### src/rtl/maze_pkg.sv
// Shared maze definitions: geometry, tile codes, mover direction encoding,
// wall-server FSM states and the tile classification rule.
package maze_pkg;

    localparam int MAP_W    = 28;
    localparam int MAP_H    = 36;
    localparam int TUNNEL_Y = 19;

    localparam logic [1:0] TILE_PATH = 2'b00;
    localparam logic [1:0] TILE_WALL = 2'b01;
    localparam logic [1:0] TILE_DOOR = 2'b10;

    typedef enum logic [1:0] {
        DIR_UP    = 2'd0,
        DIR_DOWN  = 2'd1,
        DIR_LEFT  = 2'd2,
        DIR_RIGHT = 2'd3
    } dir_t;

    typedef enum logic [2:0] {
        ST_LATCH,
        ST_RD_U,
        ST_RD_D,
        ST_RD_L,
        ST_RD_R,
        ST_COMMIT
    } state_t;

    // Code 11 is treated as wall; a door blocks only agents without door passage.
    function automatic logic tile_blocked(input logic [1:0] code, input logic pass);
        logic blk;
        case (code)
            TILE_PATH: blk = 1'b0;
            TILE_DOOR: blk = ~pass;
            default:   blk = 1'b1;
        endcase
        return blk;
    endfunction

endpackage

### src/rtl/maze_addr_calc.sv
// Neighbour tile address for (x, y, dir) with edge handling and tunnel wrap.
// Out-of-range neighbours (or an off-map origin) give oor = 1 and addr = 0.
module maze_addr_calc import maze_pkg::*; #(
    parameter int W  = MAP_W,
    parameter int H  = MAP_H,
    parameter int TY = TUNNEL_Y
) (
    input  logic [5:0] x,
    input  logic [5:0] y,
    input  logic [1:0] dir,
    output logic [9:0] addr,
    output logic       oor
);

    logic [5:0] nx;
    logic [5:0] ny;

    always_comb begin
        nx  = x;
        ny  = y;
        oor = 1'b0;
        if (x >= 6'(W) || y >= 6'(H)) begin
            oor = 1'b1;
        end else begin
            case (dir)
                DIR_UP: begin
                    if (y == 6'd0) oor = 1'b1;
                    else           ny  = y - 6'd1;
                end
                DIR_DOWN: begin
                    if (y == 6'(H - 1)) oor = 1'b1;
                    else                ny  = y + 6'd1;
                end
                DIR_LEFT: begin
                    if (x != 6'd0)          nx  = x - 6'd1;
                    else if (y == 6'(TY))   nx  = 6'(W - 1);
                    else                    oor = 1'b1;
                end
                default: begin
                    if (x != 6'(W - 1))     nx  = x + 6'd1;
                    else if (y == 6'(TY))   nx  = 6'd0;
                    else                    oor = 1'b1;
                end
            endcase
        end
        addr = oor ? 10'd0 : (10'(ny) * 10'(W)) + 10'(nx);
    end

endmodule

### src/rtl/maze_wall_server.sv
// Round-robin wall-flag server: reads the four neighbour tiles of each agent
// from the shared maze ROM and publishes registered per-agent wall flags.
module maze_wall_server #(
    parameter int NUM_AGENTS = 5,
    parameter int MAP_W      = maze_pkg::MAP_W,
    parameter int MAP_H      = maze_pkg::MAP_H,
    parameter int TUNNEL_Y   = maze_pkg::TUNNEL_Y
) (
    input  logic                    clk,
    input  logic                    reset,
    input  logic [6*NUM_AGENTS-1:0] agentX,
    input  logic [6*NUM_AGENTS-1:0] agentY,
    input  logic [NUM_AGENTS-1:0]   doorPass,
    output logic [9:0]              romAddr,
    input  logic [1:0]              romData,
    output logic [NUM_AGENTS-1:0]   wallUp,
    output logic [NUM_AGENTS-1:0]   wallDown,
    output logic [NUM_AGENTS-1:0]   wallLeft,
    output logic [NUM_AGENTS-1:0]   wallRight,
    output logic [NUM_AGENTS-1:0]   flagValid,
    output logic                    scanDone
);
    import maze_pkg::*;

    localparam int IW = (NUM_AGENTS > 1) ? $clog2(NUM_AGENTS) : 1;

    state_t        state_reg;
    logic [IW-1:0] idx_reg;
    logic [5:0]    cur_x_reg;
    logic [5:0]    cur_y_reg;
    logic          cur_pass_reg;
    logic [9:0]    rom_addr_reg;
    logic          oor_reg;
    logic          oor_d_reg;
    logic          blk_u_reg;
    logic          blk_d_reg;
    logic          blk_l_reg;
    logic          scan_done_reg;

    logic [5:0]    sel_x;
    logic [5:0]    sel_y;
    logic [5:0]    calc_x;
    logic [5:0]    calc_y;
    dir_t          calc_dir;
    logic          calc_en;
    logic [9:0]    calc_addr;
    logic          calc_oor;
    logic          data_blk;
    logic          commit;

    assign sel_x = agentX[6*idx_reg +: 6];
    assign sel_y = agentY[6*idx_reg +: 6];

    // The address is registered one state ahead, so LATCH already computes the
    // up address from the live inputs that are being latched on the same edge.
    always_comb begin
        calc_en  = 1'b1;
        calc_dir = DIR_UP;
        calc_x   = cur_x_reg;
        calc_y   = cur_y_reg;
        case (state_reg)
            ST_LATCH: begin
                calc_x = sel_x;
                calc_y = sel_y;
            end
            ST_RD_U: calc_dir = DIR_DOWN;
            ST_RD_D: calc_dir = DIR_LEFT;
            ST_RD_L: calc_dir = DIR_RIGHT;
            default: calc_en  = 1'b0;
        endcase
    end

    maze_addr_calc #(
        .W  (MAP_W),
        .H  (MAP_H),
        .TY (TUNNEL_Y)
    ) u_addr_calc (
        .x    (calc_x),
        .y    (calc_y),
        .dir  (calc_dir),
        .addr (calc_addr),
        .oor  (calc_oor)
    );

    // oor_d_reg lines up with romData: both describe the read issued last cycle.
    assign data_blk = oor_d_reg | tile_blocked(romData, cur_pass_reg);
    assign commit   = (state_reg == ST_COMMIT);

    always_ff @(posedge clk) begin
        if (reset) begin
            state_reg     <= ST_LATCH;
            idx_reg       <= '0;
            cur_x_reg     <= '0;
            cur_y_reg     <= '0;
            cur_pass_reg  <= 1'b0;
            rom_addr_reg  <= '0;
            oor_reg       <= 1'b1;
            oor_d_reg     <= 1'b1;
            blk_u_reg     <= 1'b1;
            blk_d_reg     <= 1'b1;
            blk_l_reg     <= 1'b1;
            scan_done_reg <= 1'b0;
        end else begin
            rom_addr_reg  <= calc_en ? calc_addr : 10'd0;
            oor_reg       <= calc_en ? calc_oor : 1'b1;
            oor_d_reg     <= oor_reg;
            scan_done_reg <= 1'b0;
            case (state_reg)
                ST_LATCH: begin
                    cur_x_reg    <= sel_x;
                    cur_y_reg    <= sel_y;
                    cur_pass_reg <= doorPass[idx_reg];
                    state_reg    <= ST_RD_U;
                end
                ST_RD_U: state_reg <= ST_RD_D;
                ST_RD_D: begin
                    blk_u_reg <= data_blk;
                    state_reg <= ST_RD_L;
                end
                ST_RD_L: begin
                    blk_d_reg <= data_blk;
                    state_reg <= ST_RD_R;
                end
                ST_RD_R: begin
                    blk_l_reg <= data_blk;
                    state_reg <= ST_COMMIT;
                end
                ST_COMMIT: begin
                    scan_done_reg <= (idx_reg == IW'(NUM_AGENTS - 1));
                    idx_reg       <= (idx_reg == IW'(NUM_AGENTS - 1)) ? '0 : idx_reg + 1'b1;
                    state_reg     <= ST_LATCH;
                end
                default: state_reg <= ST_LATCH;
            endcase
        end
    end

    genvar gi;
    generate
        for (gi = 0; gi < NUM_AGENTS; gi++) begin : g_agent
            logic       up_reg;
            logic       down_reg;
            logic       left_reg;
            logic       right_reg;
            logic       valid_reg;
            logic [5:0] cmt_x_reg;
            logic [5:0] cmt_y_reg;
            logic       hit;

            assign hit = commit && (idx_reg == IW'(gi));

            // A commit takes priority over a staleness detection on the same edge.
            always_ff @(posedge clk) begin
                if (reset) begin
                    up_reg    <= 1'b1;
                    down_reg  <= 1'b1;
                    left_reg  <= 1'b1;
                    right_reg <= 1'b1;
                    valid_reg <= 1'b0;
                    cmt_x_reg <= '0;
                    cmt_y_reg <= '0;
                end else if (hit) begin
                    up_reg    <= blk_u_reg;
                    down_reg  <= blk_d_reg;
                    left_reg  <= blk_l_reg;
                    right_reg <= data_blk;
                    valid_reg <= 1'b1;
                    cmt_x_reg <= cur_x_reg;
                    cmt_y_reg <= cur_y_reg;
                end else if (agentX[6*gi +: 6] != cmt_x_reg || agentY[6*gi +: 6] != cmt_y_reg) begin
                    valid_reg <= 1'b0;
                end
            end

            assign wallUp[gi]    = up_reg;
            assign wallDown[gi]  = down_reg;
            assign wallLeft[gi]  = left_reg;
            assign wallRight[gi] = right_reg;
            assign flagValid[gi] = valid_reg;
        end
    endgenerate

    assign romAddr  = rom_addr_reg;
    assign scanDone = scan_done_reg;

endmodule

### config.mk
export PLATFORM = asap7
export DESIGN_NAME = maze_wall_server
export DESIGN_NICKNAME = d
export VERILOG_FILES = /design/src/rtl/maze_pkg.sv /design/src/rtl/maze_addr_calc.sv /design/src/rtl/maze_wall_server.sv
export SDC_FILE = /design/constraint.sdc
export NUM_CORES = 1
export LEC_CHECK = 0
export BUFFER_PORTS_ARGS = -buffer_cell BUFx4_ASAP7_75t_R
export CAP_MARGIN = 0
export CORE_UTILIZATION = 58
export CORNER = TC
export CTS_CLUSTER_SIZE = 8
export DETAILED_ROUTE_END_ITERATION = 8
export PLACE_DENSITY_LB_ADDON = 0.08
export SLEW_MARGIN = 20
export SYNTH_ARGS = -nofsm -noshare
export SYNTH_HDL_FRONTEND = slang
export SYNTH_HIERARCHICAL = 1
export SYNTH_MINIMUM_KEEP_SIZE = 0
export SYNTH_SLANG_ARGS = --single-unit
### constraint.sdc
# times in ps, capacitances in fF
create_clock -name clk -period 960 [get_ports clk]
set_input_delay 48 -clock clk [delete_from_list [all_inputs] [get_ports clk]]
set_output_delay 48 -clock clk [all_outputs]
set_load 0.5 [all_outputs]
==> flow_summary.json, run 1 <==
{
  "die_y_um": 15.95,
  "firstDrtPassIters": 4,
  "drv_slew": 0,
  "die_x_um": 15.95,
  "cts_resized": 0,
  "dp_hpwl_um": 1826,
  "fin_skew_ps": 5.135,
  "nNetsFinal": 1019,
  "initial_core_util_pct": 59.09,
  "area_growth_syn_to_layout_pct": 12.67,
  "ir_worst_vdd_mv": 1.715,
  "synth_cell_types": 45,
  "wl_per_cell_um": 2.350,
  "finish.utilization_pct": 66.58,
  "yosysSeqAreaShare_pct": 30.99,
  "grt_pass1_wl_um": 3825,
  "finalHoldViolCount": 0,
  "postLayoutCellArea_um2": 127.2,
  "h-tree-depth": 4,
  "crit_fanout": 22,
  "final.min_clock_period_ps": 891.6,
  "worstMarginPinSlew_ps": 241.3,
  "drc_errors": 0,
  "final_layout_size_suffix_gt1_share_pct": 39.04,
  "hold_ws_ps": 2.247,
  "slew_headroom_pct": 24.60,
  "cp_data_required_time_ps": 1029,
  "insertion_delay_ps": 84,
  "vias": 8285,
  "worst_slack_ps": 68.40,
  "cts_setup_buffers": 0,
  "async_flop_share_pct": 0,
  "rsz0062_at_grt": "false",
  "place_inst": 1019,
  "clk_pin_slew_ps": 16,
  "dieArea_um2": 254.5,
  "drt_iter0_markers": 274,
  "io_pins": 105,
  "grt_max_degree": 86,
  "place_ws_ps": 87.09,
  "cts.sinks": 120,
  "synthTopCellsByArea": "DFFHQNx1 (31%), NAND2x1 (10%), OA211x2 (10%)",
  "num_rows": 51,
  "fin_crit_sh_pct": 92.88,
  "cp-start-kind": "flop",
  "ys_ff_latch": 120,
  "worstSetupEndpointType": "flop",
  "p_leak_nw": 118.1,
  "setup_viol": 0,
  "pwr_density_cell_mw_per_mm2": 4312,
  "status": "completed",
  "io_buffers": 104,
  "cts_inserted_buffers": 17,
  "cts_hold_buf": 0,
  "routed_via_density": 7.816,
  "overflow": 0,
  "clk_path_buf_depth": 2,
  "n_antenna_cell": 0,
  "cts_tree": "done",
  "ys_warn_count": 33,
  "drv_cap": 0,
  "tns_ps": 0,
  "yosysTopAreaCell": "DFFHQNx1",
  "worst-setup-path-type": "reg2reg",
  "synthFlopType": "DFFHQNx1",
  "cts_root_buf": "BUFx4",
  "routed_wl_um": 2491,
  "instances_no_fill": 1060,
  "avgSynthCellArea_um2": 0.1251,
  "ff2ff_setup_slack_ps": 68,
  "grt_pass1_vias": 7495,
  "arrival_ps": 961,
  "min_path_type": "in2reg",
  "gp_congestion": 0.5870,
  "netlist_area_um2": 112.9,
  "num-fill-cells": 985,
  "synth_nets": 977,
  "place_area_um2": 119.2,
  "grt_usage_pct": 12.04,
  "synth_top_area_share_pct": 30.99,
  "fmax_ghz": 1.122,
  "antenna_left": 0,
  "syn_inst": 903,
  "core_region_area_um2": 191.1,
  "p_total_mw": 0.5486
}
==> critical path: stages, from the launching register on <==
cell	delay, ps
DFFHQNx1	107
INVx1	82
OA211x2	70
OR3x1	37
AOI22x1	47
OR3x1	50
OA21x2	33
AO32x1	24
AO22x1	49
INVx2	24
FAx1	93
FAx1	45
INVx1	31
FAx1	62
NOR2x1	31
NAND2x1	26
AND3x2	31
AND3x1	24
==> synth_stat cells, types with 5 or more instances <==
library cell  instances
XOR2x2               25
XNOR2x2              41
OA211x2              98
AND5x1                9
DFFHQNx1            120
OA22x2                6
AND3x1               30
AO22x1                5
AOI21x1              15
OR2x2                 7
BUFx6f                8
NOR2x1               18
AND4x1                9
NAND2x1             131
OA21x2               11
AO32x1                5
OAI21x1               6
AND2x2               20
BUFx4f                5
INVx1               102
BUFx3                14
BUFx2                68
OR4x1                23
AO21x1               29
AOI22x1              13
OR3x1                38
AOI221x1             13
FAx1                  5
==> cells by family (layout without fill, tap and decap cells) <==
kind of cell / count (synthesis) / in the layout / share of synthesized area, %
xor+xnor: 67 / 67 / 9.529
compound gates: 212 / 212 / 22.93
flops: 120 / 120 / 30.99
simple gates: 297 / 297 / 24.16
buf+inv: 198 / 253 / 11.03
fa+ha+maj: 9 / 9 / 1.369
==> placed cells by master, fill, tap and decap left out, drive strengths merged, types with 5 or more instances in the layout <==
cell type and instances:
AO32 5, OA22 6, XOR2 25, BUF 143
OA211 98, DFFHQN 120, AO22 5, OA21 11
AND5 9, OR5 5, NOR2 18, AOI22 13
AO21 31, AOI21 15, AOI221 13, OAI21 6
AND4 9, AND3 31, XNOR2 42, AND2 21
OR2 8, OR4 24, INV 109, OR3 38
NAND2 131, FA 5
==> layer usage <==
layer / vias up / wire length [um] / GRT usage [%] / part of all wire [%]
M1: 3160 / - / - / -
M2: 4460 / 901 / 27.24 / 36
M3: 575 / 1258 / 24.96 / 51
M4: 90 / 237 / 2.840 / 9.5
M5: 0 / 94 / 3.309 / 3.8
M6: 0 / 0 / 0 / 0
M7: - / 0 / 0 / 0
==> area by class of cell <==
cell class	instances	area [um2]	share of cell area, %
clock buffers	25	5.526	4.343
clock inverters	7	0.9331	0.7334
inverters	103	4.534	3.564
multi-input cells	585	65.48	51.47
flip-flops and latches	120	35.01	27.52
well taps	102	2.974	2.338
repair buffers	118	12.77	10.04
==> power by group <==
| part | internal, mW | switching [mW] | leakage (nW) |
|---|---|---|---|
| logic | 0.0916 | 0.0969 | 82.6 |
| registers | 0.160 | 0.00469 | 26.3 |
| clock network | 0.125 | 0.0703 | 9.28 |
| total | 0.377 | 0.172 | 118 |
==> path summary, 6_finish.rpt <==
kind | startpoint | to | depth (start not counted)
min | doorPass[4] | cur_pass_reg$_SDFFE_PP0P_ | 3
max | idx_reg[0]$_SDFFE_PP0P_ | romAddr[7]$_SDFF_PP0_ | 17
min reg2reg | oor_reg$_SDFF_PP1_ | oor_d_reg$_SDFF_PP1_ | 1
max reg2reg | idx_reg[0]$_SDFFE_PP0P_ | romAddr[7]$_SDFF_PP0_ | 17
No activity file was read; power rests on OpenSTA's default activity.
==> inputs of run 2 (changes only) <==
==> constraint.sdc (replaced) <==
# times in ps, capacitances in fF
create_clock -name clk -period 960 [get_ports clk]
set_input_delay 0 -clock clk [delete_from_list [all_inputs] [get_ports clk]]
set_output_delay 0 -clock clk [all_outputs]
set_load 0.5 [all_outputs]
==> flow_summary.json, run 2 (synthesis results as in run 1) <==
{
  "status": "completed",
  "grtUsagem2_pct": 27.67,
  "clk_path_buf_depth": 2,
  "area_growth_syn_to_layout_pct": 18.35,
  "num_rows": 51,
  "gp_congestion": 0.5870,
  "rsz0062_at_grt": "false",
  "h-tree-depth": 4,
  "p_leak_nw": 125.4,
  "fin_skew_ps": 5.685,
  "cp-start-kind": "flop",
  "routed_via_density": 7.570,
  "dp_hpwl_um": 1826,
  "pwr_density_cell_mw_per_mm2": 4171,
  "drc_errors": 0,
  "firstDrtPassIters": 5,
  "worst-setup-path-type": "reg2reg",
  "setup_viol": 0,
  "route.m3.wl_um": 1332,
  "drv_slew": 0,
  "ff2ff_setup_slack_ps": 69,
  "mostFrequentLayoutCell": "NAND2x1",
  "wl_per_cell_um": 2.264,
  "m3_usage_pct": 26.72,
  "drt_iter0_markers": 269,
  "grt_pass1_wl_um": 4010,
  "top_usage_layer": "M2",
  "insertion_delay_ps": 85,
  "ff2ff_path_depth": 17,
  "cp_data_required_time_ps": 1029,
  "cp-startpoint": "idx_reg[0]$_SDFFE_PP0P_",
  "die_x_um": 15.95,
  "finalHoldViolCount": 0,
  "overflow": 0,
  "core_region_area_um2": 191.1,
  "min_path_type": "in2reg",
  "clk_pin_slew_ps": 16,
  "cts_root_buf": "BUFx4",
  "m2_length_um": 911,
  "routed_wl_um": 2599,
  "grt_max_degree": 86,
  "ir_worst_vdd_mv": 1.824,
  "n_antenna_cell": 0,
  "io_buffers": 104,
  "worstMarginPinSlew_ps": 244.8,
  "io_pins": 105,
  "wl_m4_um": 260,
  "nNetsFinal": 1107,
  "final.min_clock_period_ps": 891.3,
  "slew_headroom_pct": 23.49,
  "cts_inserted_buffers": 17,
  "fmax_ghz": 1.122,
  "antenna_left": 0,
  "p_total_mw": 0.5574,
  "m4_usage_pct": 2.998,
  "r2r_start": "idx_reg[0]$_SDFFE_PP0P_",
  "place_area_um2": 119.2,
  "reg2reg_to": "romAddr[7]$_SDFF_PP0_",
  "vias": 8690,
  "worstSetupEndpointType": "flop",
  "grt_usage_pct": 12.58,
  "fin_crit_sh_pct": 92.84,
  "drv_cap": 0,
  "arrival_ps": 960,
  "tns_ps": 0,
  "dieArea_um2": 254.5,
  "grt_pass1_vias": 8028,
  "crit_fanout": 22,
  "endpoint": "romAddr[7]$_SDFF_PP0_",
  "final_layout_size_suffix_gt1_share_pct": 44.17,
  "cts_tree": "done",
  "postLayoutCellArea_um2": 133.6,
  "die_y_um": 15.95,
  "initial_core_util_pct": 59.09,
  "final_cell_mix": "NAND2x1 (131), DFFHQNx1 (119), BUFx4 (105)",
  "cts.sinks": 120
}
[run 2: cell count changes in the layout (fill, tap and decap cells not counted), sizes merged]
cell	before	now
BUF	143	231
[run 2: per-stage QoR]
step	cells	setup slack, ps	hold slack [ps]	util [%]
after detailed placement	1019	87.09	41.51	62.36
final	1148	68.73	4.236	69.93
after CTS	1138	84.17	0.5470	69.05
after floorplan	903	202.6	13.62	-
after global routing	1148	37.83	1.246	69.93
after global placement	1017	120.9	40.92	62.20
[run 2: report_power, final]
group	internal, mW	switching, mW	total [mW]
logic	0.0977	0.0994	0.197
clock network	0.125	0.0704	0.196
registers	0.160	0.00475	0.165
total	0.383	0.175	0.557
[run 2: layer usage]
layer  part of all wire [%]  up-vias
M3                       51      580
M1                        -     3337
M6                        0        0
M5                      3.7        2
M2                       35     4685
M4                       10       86
M7                        0        -
[run 2: repair_timing]
action / CTS / global route
resized for setup: 0 / 0
setup buffers: 0 / 0
endpoints found under the hold margin: 35 / 1
hold buffers: 87 / 1
[run 2: cell type report]
type | count | area [um2]
Timing Repair Buffer | 206 | 19.19
Sequential cell | 120 | 35.01
Clock buffer | 25 | 5.526
Fill cell | 975 | 57.46
Multi-Input combinational cell | 585 | 65.48
Clock inverter | 7 | 0.9331
Inverter | 103 | 4.534
Tap cell | 102 | 2.974
[run 2: how the worst min path moves through the flow]
stage	startpoint	end	slack, ps	cells past startpoint
6_report	agentY[18]	g_agent[3].valid_reg$_SDFFE_PP0P_	4	5
5_1_grt	agentX[26]	g_agent[4].valid_reg$_SDFFE_PP0P_	1	5
4_1_cts	agentX[29]	g_agent[4].valid_reg$_SDFFE_PP0P_	0.5	5
3_5_place_dp	doorPass[4]	cur_pass_reg$_SDFFE_PP0P_	42	3
3_3_place_gp	doorPass[4]	cur_pass_reg$_SDFFE_PP0P_	41	3
2_1_floorplan	doorPass[4]	cur_pass_reg$_SDFFE_PP0P_	14	2
[run 2: worst max-delay path: stages, from the launching register on]
cell and delay [ps]:
DFFHQNx1 108, INVx1 81, OA211x2 70, OR3x1 37, AOI22x1 48, OR3x1 50
OA21x2 33, AO32x1 24, AO22x1 48, INVx2 24, FAx1 93, FAx1 45
INVx1 31, FAx1 62, NOR2x1 31, NAND2x1 26, AND3x2 31, AND3x1 24
==> inputs of run 3 (changes only) <==
--- a/config.mk
+++ b/config.mk
@@ -7,7 +7,7 @@
 export LEC_CHECK = 0
 export BUFFER_PORTS_ARGS = -buffer_cell BUFx4_ASAP7_75t_R
 export CAP_MARGIN = 0
-export CORE_UTILIZATION = 58
+export CORE_UTILIZATION = 55
 export CORNER = TC
 export CTS_CLUSTER_SIZE = 8
 export DETAILED_ROUTE_END_ITERATION = 8
==> flow_summary.json, run 3 (synthesis results as in run 1) <==
{
  "status": "completed",
  "core_region_area_um2": 200.2,
  "grt_pass1_vias": 7954,
  "ir_worst_vdd_mv": 1.954,
  "m2_length_um": 947,
  "cp_data_required_time_ps": 1028,
  "fmax_ghz": 1.143,
  "finish.utilization_pct": 66.37,
  "postLayoutCellArea_um2": 132.8,
  "io_buffers": 104,
  "endpoint": "romAddr[7]$_SDFF_PP0_",
  "wl_per_cell_um": 2.272,
  "drv_slew": 0,
  "mostFrequentLayoutCell": "NAND2x1",
  "clk_path_buf_depth": 2,
  "final_cell_mix": "NAND2x1 (131), DFFHQNx1 (119), BUFx4 (105)",
  "ff2ff_path_depth": 17,
  "overflow": 0,
  "cp-start-kind": "flop",
  "hold_ws_ps": 2.485,
  "cts_setup_buffers": 0,
  "cts_root_buf": "BUFx4",
  "gp_congestion": 0.6203,
  "final_layout_size_suffix_gt1_share_pct": 43.90,
  "num-fill-cells": 1012,
  "drv_cap": 0,
  "fin_skew_ps": 4.687,
  "cts_resized": 0,
  "h-tree-depth": 4,
  "area_growth_syn_to_layout_pct": 17.64,
  "route.m3.wl_um": 1307,
  "worstSetupEndpointType": "flop",
  "firstDrtPassIters": 4,
  "final.min_clock_period_ps": 874.6,
  "drt_iter0_markers": 228,
  "vias": 8576,
  "pwr_density_cell_mw_per_mm2": 4089,
  "cts.sinks": 120,
  "cp-startpoint": "idx_reg[0]$_SDFFE_PP0P_",
  "reg2reg_to": "romAddr[7]$_SDFF_PP0_",
  "ff2ff_setup_slack_ps": 85,
  "grt_usage_pct": 11.89,
  "rsz0062_at_grt": "false",
  "hp-start": "reset",
  "die_x_um": 16.33,
  "worstMarginPinSlew_ps": 202.9,
  "routed_wl_um": 2602,
  "setup_viol": 0,
  "p_leak_nw": 123.9,
  "slew_headroom_pct": 36.59,
  "n_antenna_cell": 0,
  "dp_hpwl_um": 1894,
  "cts_hold_buf": 83,
  "num_rows": 52,
  "tns_ps": 0,
  "arrival_ps": 943,
  "dieArea_um2": 266.6,
  "fin_crit_sh_pct": 91.10,
  "cts_tree": "done",
  "wl_m4_um": 245,
  "grt_max_degree": 86,
  "r2r_start": "idx_reg[0]$_SDFFE_PP0P_",
  "grt_pass1_wl_um": 4043,
  "finalHoldViolCount": 0,
  "multi_input_area_um2": 65.48,
  "min_path_type": "in2reg",
  "initial_core_util_pct": 56.42,
  "nNetsFinal": 1102,
  "io_pins": 105,
  "routed_via_density": 7.490,
  "die_y_um": 16.33,
  "crit_fanout": 22,
  "worst-setup-path-type": "reg2reg",
  "antenna_left": 0,
  "drc_errors": 0,
  "seqCellArea_um2": 35.01,
  "place_area_um2": 120.0,
  "clk_pin_slew_ps": 15,
  "insertion_delay_ps": 84,
  "top_layer_used": "M5",
  "cts_inserted_buffers": 17
}
## run 3: cell types whose count changed in the layout (fill, tap and decap cells not counted), sizes merged
cell	delta
INV	+1
BUF	-7
CKINVDC	+1
## run 3: through the flow
stage / worst slack (ps) / power (mW) / instances
after CTS: 96.90 / 0.5439 / 1141
after detailed placement: 94.39 / 0.3557 / 1026
after global routing: 52.80 / 0.5585 / 1145
after global placement: 123.5 / 0.3531 / 1020
after floorplan: 202.6 / 0.3309 / 903
final: 85.45 / 0.5432 / 1145
## run 3: layer usage
layer | up-vias | global-route usage (%)
M1 | 3327 | -
M2 | 4597 | 26.17
M3 | 551 | 24.82
M4 | 101 | 3.320
M5 | 0 | 3.262
M6 | 0 | 0
M7 | - | 0
## run 3: worst min-delay path by stage
stage | endpoint | slack, ps | cells past startpoint
final | g_agent[1].valid_reg$_SDFFE_PP0P_ | 2 | 4
after global routing | g_agent[1].valid_reg$_SDFFE_PP0P_ | 1 | 6
after CTS | state_reg[2]$_SDFF_PP0_ | 0.6 | 3
after detailed placement | cur_pass_reg$_SDFFE_PP0P_ | 43 | 3
after global placement | cur_pass_reg$_SDFFE_PP0P_ | 43 | 3
after floorplan | cur_pass_reg$_SDFFE_PP0P_ | 14 | 2
## run 3: critical path, cell delays in order, from the launching register on
cell      delay [ps]
DFFHQNx1         106
INVx1             79
OA211x2           69
OR3x1             36
AOI22x1           46
OR3x1             48
OA21x2            32
AO32x1            24
AO22x1            48
INVx2             24
FAx1              90
FAx1              46
INVx1             31
FAx1              61
NOR2x1            31
NAND2x1           24
AND3x2            30
AND3x1            24
## run 3: where the power goes
part	internal [mW]	switching, mW
clock network	0.114	0.0699
registers	0.160	0.00466
logic	0.0966	0.0982
total	0.370	0.173
## run 3: final cells by class
class                      instances  share of cell area [%]
timing repair buffer             201                   13.95
tap                              104                   2.283
clock inverter                     9                  0.9549
clock buffer                      23                   3.754
inverter                         103                   3.413
sequential                       120                   26.35
multi-input combinational        585                   49.29
